<file path="src/rtl/imem_loader_if.sv">
// Byte-stream handshake into the instruction-memory loader.
// Ports: s_valid/s_data/s_last from source, s_ready back from loader.
interface imem_loader_if;
    logic       s_valid;
    logic [7:0] s_data;
    logic       s_last;
    logic       s_ready;

    modport master (
        output s_valid,
        output s_data,
        output s_last,
        input  s_ready
    );

    modport slave (
        input  s_valid,
        input  s_data,
        input  s_last,
        output s_ready
    );
endinterface

</file>
<file path="src/rtl/imem_loader.sv">
// Program loader: packs a big-endian byte stream into 32-bit words and
// writes them to instruction memory at consecutive addresses while the
// CPU is stalled.
// Ports: clk, rst_n (async low), start pulse, s (byte stream slave),
//   im_we/im_wa/im_wd (memory write port), cpu_stall, done, overflow,
//   word_count (words written by the last/current load).
module imem_loader #(
    parameter int WIDTH      = 32,
    parameter int ADDR_WIDTH = 8,
    parameter int DEPTH      = 256
) (
    input  logic                  clk,
    input  logic                  rst_n,
    input  logic                  start,
    imem_loader_if.slave          s,
    output logic                  im_we,
    output logic [ADDR_WIDTH-1:0] im_wa,
    output logic [WIDTH-1:0]      im_wd,
    output logic                  cpu_stall,
    output logic                  done,
    output logic                  overflow,
    output logic [ADDR_WIDTH:0]   word_count
);

    localparam logic [ADDR_WIDTH:0] DEPTH_CNT = (ADDR_WIDTH+1)'(DEPTH);

    typedef enum logic [1:0] {
        IDLE,
        LOAD,
        WRITE,
        DONE
    } state_t;

    state_t          state_q;
    state_t          state_d;
    logic [1:0]      byte_idx_q;
    logic [WIDTH-1:0] word_q;
    logic [WIDTH-1:0] word_next;
    logic            last_q;
    logic            accept;
    logic            full;
    logic            ovf_hit;
    logic            finish_word;
    logic            restart;

    // s_ready is 1 exactly in LOAD, so a valid byte there is accepted.
    assign accept      = (state_q == LOAD) && s.s_valid;
    assign full        = (word_count == DEPTH_CNT);
    assign ovf_hit     = accept && full;
    assign finish_word = accept && !full &&
                         ((byte_idx_q == 2'd3) || s.s_last);
    assign restart     = start &&
                         ((state_q == IDLE) || (state_q == DONE));

    // Drop the incoming byte into its big-endian lane; lanes not yet
    // filled stay zero, which pads a short final word.
    always_comb begin
        word_next = word_q;
        unique case (byte_idx_q)
            2'd0: word_next[WIDTH-1  -: 8] = s.s_data;
            2'd1: word_next[WIDTH-9  -: 8] = s.s_data;
            2'd2: word_next[WIDTH-17 -: 8] = s.s_data;
            2'd3: word_next[WIDTH-25 -: 8] = s.s_data;
            default: word_next = word_q;
        endcase
    end

    always_ff @(posedge clk or negedge rst_n) begin
        if (!rst_n) begin
            state_q <= IDLE;
        end else begin
            state_q <= state_d;
        end
    end

    always_comb begin
        state_d   = state_q;
        s.s_ready = 1'b0;
        im_we     = 1'b0;
        cpu_stall = 1'b0;
        done      = 1'b0;
        unique case (state_q)
            IDLE: begin
                if (start) begin
                    state_d = LOAD;
                end
            end
            LOAD: begin
                s.s_ready = 1'b1;
                cpu_stall = 1'b1;
                if (ovf_hit) begin
                    state_d = DONE;
                end else if (finish_word) begin
                    state_d = WRITE;
                end
            end
            WRITE: begin
                im_we     = 1'b1;
                cpu_stall = 1'b1;
                state_d   = last_q ? DONE : LOAD;
            end
            DONE: begin
                done = 1'b1;
                if (start) begin
                    state_d = LOAD;
                end
            end
            default: begin
                state_d = IDLE;
            end
        endcase
    end

    // Datapath. im_wa/im_wd are captured when a word completes, so they
    // are stable through WRITE and hold afterwards.
    always_ff @(posedge clk or negedge rst_n) begin
        if (!rst_n) begin
            byte_idx_q <= 2'd0;
            word_q     <= '0;
            last_q     <= 1'b0;
            overflow   <= 1'b0;
            word_count <= '0;
            im_wa      <= '0;
            im_wd      <= '0;
        end else begin
            if (restart) begin
                byte_idx_q <= 2'd0;
                word_q     <= '0;
                last_q     <= 1'b0;
                overflow   <= 1'b0;
                word_count <= '0;
            end
            if (ovf_hit) begin
                overflow <= 1'b1;
            end else if (finish_word) begin
                im_wd      <= word_next;
                im_wa      <= word_count[ADDR_WIDTH-1:0];
                last_q     <= s.s_last;
                word_q     <= '0;
                byte_idx_q <= 2'd0;
            end else if (accept) begin
                word_q     <= word_next;
                byte_idx_q <= byte_idx_q + 2'd1;
            end
            if (state_q == WRITE) begin
                word_count <= word_count + 1'b1;
            end
        end
    end

endmodule

</file>
<file path="src/flat_wrapper.sv">
// flat-port wrapper written by rule: the top's interface ports become plain ports
module imem_loader_flat 
#(
    parameter int WIDTH      = 32,
    parameter int ADDR_WIDTH = 8,
    parameter int DEPTH      = 256
)
  (clk, rst_n, start, im_we, im_wa, im_wd, cpu_stall, done, overflow, word_count, s_s_valid, s_s_data, s_s_last, s_s_ready);
  imem_loader_if s_i ();
  input  logic clk;
  input  logic rst_n;
  input  logic start;
  output logic im_we;
  output logic [ADDR_WIDTH-1:0] im_wa;
  output logic [WIDTH-1:0] im_wd;
  output logic cpu_stall;
  output logic done;
  output logic overflow;
  output logic [ADDR_WIDTH:0] word_count;
  input wire logic [$bits(s_i.s_valid)-1:0] s_s_valid;
  input wire logic [$bits(s_i.s_data)-1:0] s_s_data;
  input wire logic [$bits(s_i.s_last)-1:0] s_s_last;
  output wire logic [$bits(s_i.s_ready)-1:0] s_s_ready;
  assign s_i.s_valid = s_s_valid;
  assign s_i.s_data = s_s_data;
  assign s_i.s_last = s_s_last;
  assign s_s_ready = s_i.s_ready;
  imem_loader #(.WIDTH(WIDTH), .ADDR_WIDTH(ADDR_WIDTH), .DEPTH(DEPTH)) u_core (.clk(clk), .rst_n(rst_n), .start(start), .s(s_i), .im_we(im_we), .im_wa(im_wa), .im_wd(im_wd), .cpu_stall(cpu_stall), .done(done), .overflow(overflow), .word_count(word_count));
endmodule
</file>
<file path="config.mk">
export PLATFORM = asap7
export DESIGN_NAME = imem_loader_flat
export DESIGN_NICKNAME = d
export VERILOG_FILES = /design/src/rtl/imem_loader_if.sv /design/src/rtl/imem_loader.sv /design/src/flat_wrapper.sv
export SDC_FILE = /design/constraint.sdc
export NUM_CORES = 1
export LEC_CHECK = 0
export ABC_CLOCK_PERIOD_IN_PS = 380
export BUFFER_PORTS_ARGS = -buffer_cell BUFx2_ASAP7_75t_R
export CAP_MARGIN = 5
export CORE_MARGIN = 1.2
export CORE_UTILIZATION = 50
export CORNER = WC
export CTS_BUF_LIST = BUFx4_ASAP7_75t_R BUFx8_ASAP7_75t_R
export DETAILED_ROUTE_END_ITERATION = 10
export HOLD_SLACK_MARGIN = 2.0
export PLACE_DENSITY = 0.8
export SETUP_SLACK_MARGIN = 10.0
export SKIP_LAST_GASP = 1
export SLEW_MARGIN = 20
export SYNTH_ARGS = -nofsm -noshare
export SYNTH_HDL_FRONTEND = slang
export SYNTH_SLANG_ARGS = --single-unit
export TNS_END_PERCENT = 30
</file>
<file path="constraint.sdc">
# times in ps, capacitances in fF
create_clock -name clk -period 380 [get_ports clk]
set_input_delay 38 -clock clk [delete_from_list [all_inputs] [get_ports clk]]
set_output_delay 38 -clock clk [all_outputs]
set_load 2 [all_outputs]
</file>
---- Word-level counts from Yosys, hierarchy flattened ----
Index checks and enable logic that the tools add are counted.
operators by class
  equality and inequality tests ........... 9
  add/subtract/negate cells ............... 2
  reduce and logical (&&, ||, !) cells .... 16
  bitwise gates (word level) .............. 1
  multiplexer cells ....................... 28
operator list
  kind                 number
  $mux 32              4
  $mux 8               4
  $mux 9               2
  $mux 2               8
  $add 9x1->9 const B  1
  $eq 9x9->1 const B   1
  $mux 1               9
  $eq 2x2->1 const B   4
  $pmux 2 s3           1
  $logic_and 1x1->1    5
  $eq 2x1->1 const B   2
  $logic_not 2->1      2
  $reduce_and 2->1     2
  $reduce_bool 2->1    2
  $reduce_or 2->1      2
  $ne 3x1->1 const B   1
  $add 2x1->2 const B  1
  $logic_or 1x1->1     2
  $ne 2x1->1 const B   1
  $logic_not 1->1      1
  $not 1->1            1
storage, ports and cells
  flip-flop bits (word level) ............. 87
  output and inout bits ................... 54

---- Longest topological paths before layout ----
  depth after elaboration ................. 7
  gate-level depth with buffers ........... 8
  mapped depth without buffers ............ 5

---- Worst setup path before layout ----
OpenSTA, ideal clock, no wires.
  kind .................................... reg2reg
  start ................................... register u_core.word_count[5]
  end ..................................... register u_core.word_q[19]
  clock period less this slack ............ 433.2 ps
  stages on the path, launching flop included .. 7
  data required time ...................... 346.7 ps
  path buffers ............................ 2
  slack ................................... -53.2 ps
  arrival time ............................ 400.0 ps
  library setup time ...................... 33.3 ps
  cell sequence ........................... DFFASRHQNx1 > NAND3x1 > OR5x1 > AND4x1 > BUFx2 > AO32x1 > BUFx2
on the way
  longest elaborated chain between the ends .. 6
  elaborated cells on any way between the ends .. 7
RTL lines
  item                            line                source
  start, declared                 imem_loader.sv:22   output logic [ADDR_WIDTH:0] word_count
  start signal, assigned          imem_loader.sv:146  word_count <= word_count + 1'b1;
  $eq 9x9->1 (*)                  imem_loader.sv:48   assign full = (word_count == DEPTH_CNT);
  $logic_not 1->1                 imem_loader.sv:50   assign finish_word = accept && !full &&
  $logic_and 1x1->1 (2 in a row)  imem_loader.sv:50
  $mux 32                         imem_loader.sv:135  end else if (finish_word) begin
  $mux 32 (*)                     imem_loader.sv:133  if (ovf_hit) begin
  end signal, assigned            imem_loader.sv:142  word_q <= word_next;
  end, declared                   imem_loader.sv:37   logic [WIDTH-1:0] word_q;
Mark *: on every way between the ends. The rest lies on a longest branch, timed or not.
A chain may end at the register's enable or synchronous reset.

---- Worst setup path after layout ----
  start ................................... register u_core.word_count[4]
  end ..................................... register u_core.im_wd[16]
on the way
  longest elaborated chain between the ends .. 5
  elaborated cells on any way between the ends .. 7
RTL lines
  item                            line                source
  $eq 9x9->1 (*)                  imem_loader.sv:48
  $logic_not 1->1                 imem_loader.sv:50
  $logic_and 1x1->1 (2 in a row)  imem_loader.sv:50
  $reduce_and 2->1 (no line) (*)  n/a
  end signal, assigned            imem_loader.sv:136  im_wd <= word_next;
  end, declared                   imem_loader.sv:18   output logic [WIDTH-1:0] im_wd,
Marks and branches as above.

==> impl_metrics.toml <==
[synth]
ys_ff_latch = 87
yosys.area.top_type = "DFFASRHQNx1"
syn-instance-count = 436
syn_area_um2 = 62.02
ys_seq_area_share_pct = 53.17
netlist_top_cells_area = "DFFASRHQNx1, AO21x1, OA211x2"
synth_top_area_share_pct = 53.17
ys_types = 30
syn_avg_cell_area_um2 = 0.1423
yosys_warnings = 1

[power]
power.switching_uw = 319.4
swShare_pct = 38.73
pwr-share-seq_pct = 34.8
p_clk_share_pct = 14.3
pwr-share-comb_pct = 50.9
fin_total_pwr_uw = 824.8
ir_drop_mv = 6.387
internal_power_uw = 504.6
p_leak_nw = 749.7
power_density_nw_per_um2 = 10900

[worst_setup_path]
critPathRequiredTime_ps = 443
slowest_delay_ps = 104
path_buf_inv = 1
end_kind = "register"
arrival_ps = 472
critical-path-top-delay-family = "simple AND/OR/NAND/NOR gates"
worstSetupStartpointType = "register"
path_cells = "NAND3x1 -> OR5x1 -> AND3x2 -> BUFx3 -> OA211x2 -> AO21x1"
criticalPathCategory = "reg2reg"
crit_slowest_cell = "DFFASRHQNx1"
crit_path_max_fanout = 11

[floorplan]
dieArea_um2 = 183.3
die_y_um = 13.54
core_um2 = 119.6
num_rows = 40
die_x_um = 13.54
initial_core_util_pct = 51.88
io_pins = 67

[timing]
hold_slack_ps = 4.317
fmax_ghz = 2.446
relSlewSlack_pct = 53.35
rsz0062_at_grt = "yes"
setup_violations = 78
post-route-period-util_pct = 107.6
finalWorstSetupSlack_ps = -28.79
period_minus_slack_ps = 408.8
hold_viol_final = 0
fin_worst_skew_ps = 6.755
tightest_slew_ps = 149.3
maxSlewViolCount = 0

[detailed_routing]
vias = 4504
dr.pass1.iters = 4
totalWireLength_um = 1214
drc = 0
drtAntennaViolNets = 0
via_per_inst = 6.509
drt_iter0_drc = 138
wl_per_cell_um = 1.754

[global_routing]
grtUsagem3_pct = 17.10
grt.busiest_layer = "M2"
first_global_vias = 4179
grt_overflow = 0
m4_usage_pct = 3.062
gr-usage-all-layers_pct = 8.409
grt_pass1_wl_um = 2002
grt_max_degree = 52
gr-usage-m2_pct = 18.79

[clocking]
tritoncts = "done"
htree_levels = 3
cts-root-buf = "BUFx4"
clock_path_buffers = 2
clock_latency_ps = 93
cts_inserted_buffers = 9
clock_sinks = 87
cts.clk_slew.worst_paths_ps = 40

[placement]
placed_cells = 657
port_buffers = 66
dp_hpwl_um = 882.4
routabilityCongestion = 0.5644
post_dp_cell_area_um2 = 72.58

[layout]
antenna_cells = 0
stdcell_count = 692
syn_to_final_growth_pct = 21.98
final_area_um2 = 75.66
post-route-util_pct = 63.28
drive_above_1_share_pct = 32.68
nets = 620

[outcome]
status = "finished with violations"
violations = "negative setup slack"

[hold_path]
min_path_type = "in2async"

[job]
maxCapViolations = 0
-- routing by layer --
layer	part of all wire, %	routed length [um]	vias to the layer above
M3	50	605	359
M2	32	387	2430
M5	2.8	34	0
M6	0	0	0
M4	15	187	36
M1	-	-	1679
M7	0	0	-
-- tightest hold or removal path: cells and delay by family --
kind / cells / cell delay (ps)
buffers and inverters: 3 / 111
-- registers in the layout, indices dropped and copies added (netlist names) --
name and cells:
u_core.im_wd 32, u_core.word_q 32, u_core.word_count 9, u_core.im_wa 8, u_core.byte_idx_q 2, u_core.state_q 2, u_core.last_q 1, u_core.overflow 1
-- layout by cell type, fill, tap and decap left out, drive strengths merged --
cell / netlist / routed
AO21: 51 / 51
OAI21: 2 / 2
AO32: 26 / 26
AOI22: 1 / 1
BUF: 49 / 136
OR2: 1 / 1
NOR2: 12 / 12
INV: 86 / 89
TIEHI: 1 / 87
NAND2: 38 / 38
NAND3: 1 / 1
AND3: 10 / 10
AOI21: 4 / 4
AND4: 1 / 1
OA22: 1 / 1
XNOR2: 1 / 1
OA21: 9 / 9
OA211: 33 / 33
OR3: 9 / 9
OR4: 4 / 4
AND2: 7 / 7
AO22: 1 / 1
DFFASRHQN: 87 / 87
OR5: 1 / 1
-- timing repair --
| action | in CTS | in global routing |
|---|---|---|
| setup buffers | 3 | 1 |
| endpoints found under the setup margin | 84 | 89 |
| endpoints found under the hold margin | 41 | 1 |
| pin swaps | 5 | 0 |
| hold buffers | 14 | 1 |
| gates resized for setup | 2 | 2 |
-- metrics by stage --
stage                     TNS, ps  worst slack, ps
after detailed placement    -1358           -31.27
after floorplan             -2665           -46.36
after global placement     -765.9           -26.60
final                       -1325           -28.79
after global routing        -2231           -41.48
after CTS                   -1370           -30.18
-- path summary, 6_finish.rpt --
path	start	to	slack, ps	depth (start not counted)
worst max-delay path	u_core.word_count[4]$_DFFE_PN0P_	u_core.im_wd[16]$_DFFE_PN0P_	-29	6
worst min-delay path	rst_n	u_core.im_wd[28]$_DFFE_PN0P_	4	3
worst max register to register	u_core.word_count[4]$_DFFE_PN0P_	u_core.im_wd[16]$_DFFE_PN0P_	-29	6
worst min register to register	u_core.im_wd[14]$_DFFE_PN0P_	u_core.im_wd[14]$_DFFE_PN0P_	84	1
max in group asynchronous	rst_n	u_core.word_q[3]$_DFF_PN0_	313	3
min in group clk	s_s_data[4]	u_core.word_q[28]$_DFF_PN0_	16	3
-- cell usage after synthesis (all sizes together) --
master     number
OA211          33
INV            86
TIEHI           1
AND2            7
OR3             9
NOR2           12
OR4             4
OA22            1
NAND2          38
AO21           51
OAI21           2
XNOR2           1
AOI22           1
OR5             1
AND4            1
BUF            49
AO22            1
AOI21           4
AND3           10
NAND3           1
DFFASRHQN      87
OA21            9
OR2             1
AO32           26
-- power groups by stage --
stage	registers, mW	clock network (mW)	logic, mW
after floorplan	0.288	0	0.324
after global placement	0.292	0	0.406
after detailed placement	0.293	0	0.412
after CTS	0.287	0.119	0.420
after global routing	0.290	0.126	0.444
final	0.287	0.118	0.420
-- layout make-up --
class	count	area [um2]
multi-input combinational	213	21.32
clock inverter	3	0.2333
clock buffer	13	1.327
fill	601	43.90
tap	80	2.333
sequential	87	32.98
inverter	86	3.791
tie	87	3.805
timing repair buffer	123	9.871
-- cell families (layout without fill, tap and decap cells) --
logic type | count (synthesis) | after routing | synth area share (%)
flops | 87 | 87 | 53.17
xor+xnor | 1 | 1 | 0.2586
compound gates | 128 | 128 | 21.65
simple gates | 84 | 84 | 12.34
other cells | 1 | 87 | 0.07052
buf+inv | 135 | 225 | 12.51
No activity file was read; power rests on OpenSTA's default activity.
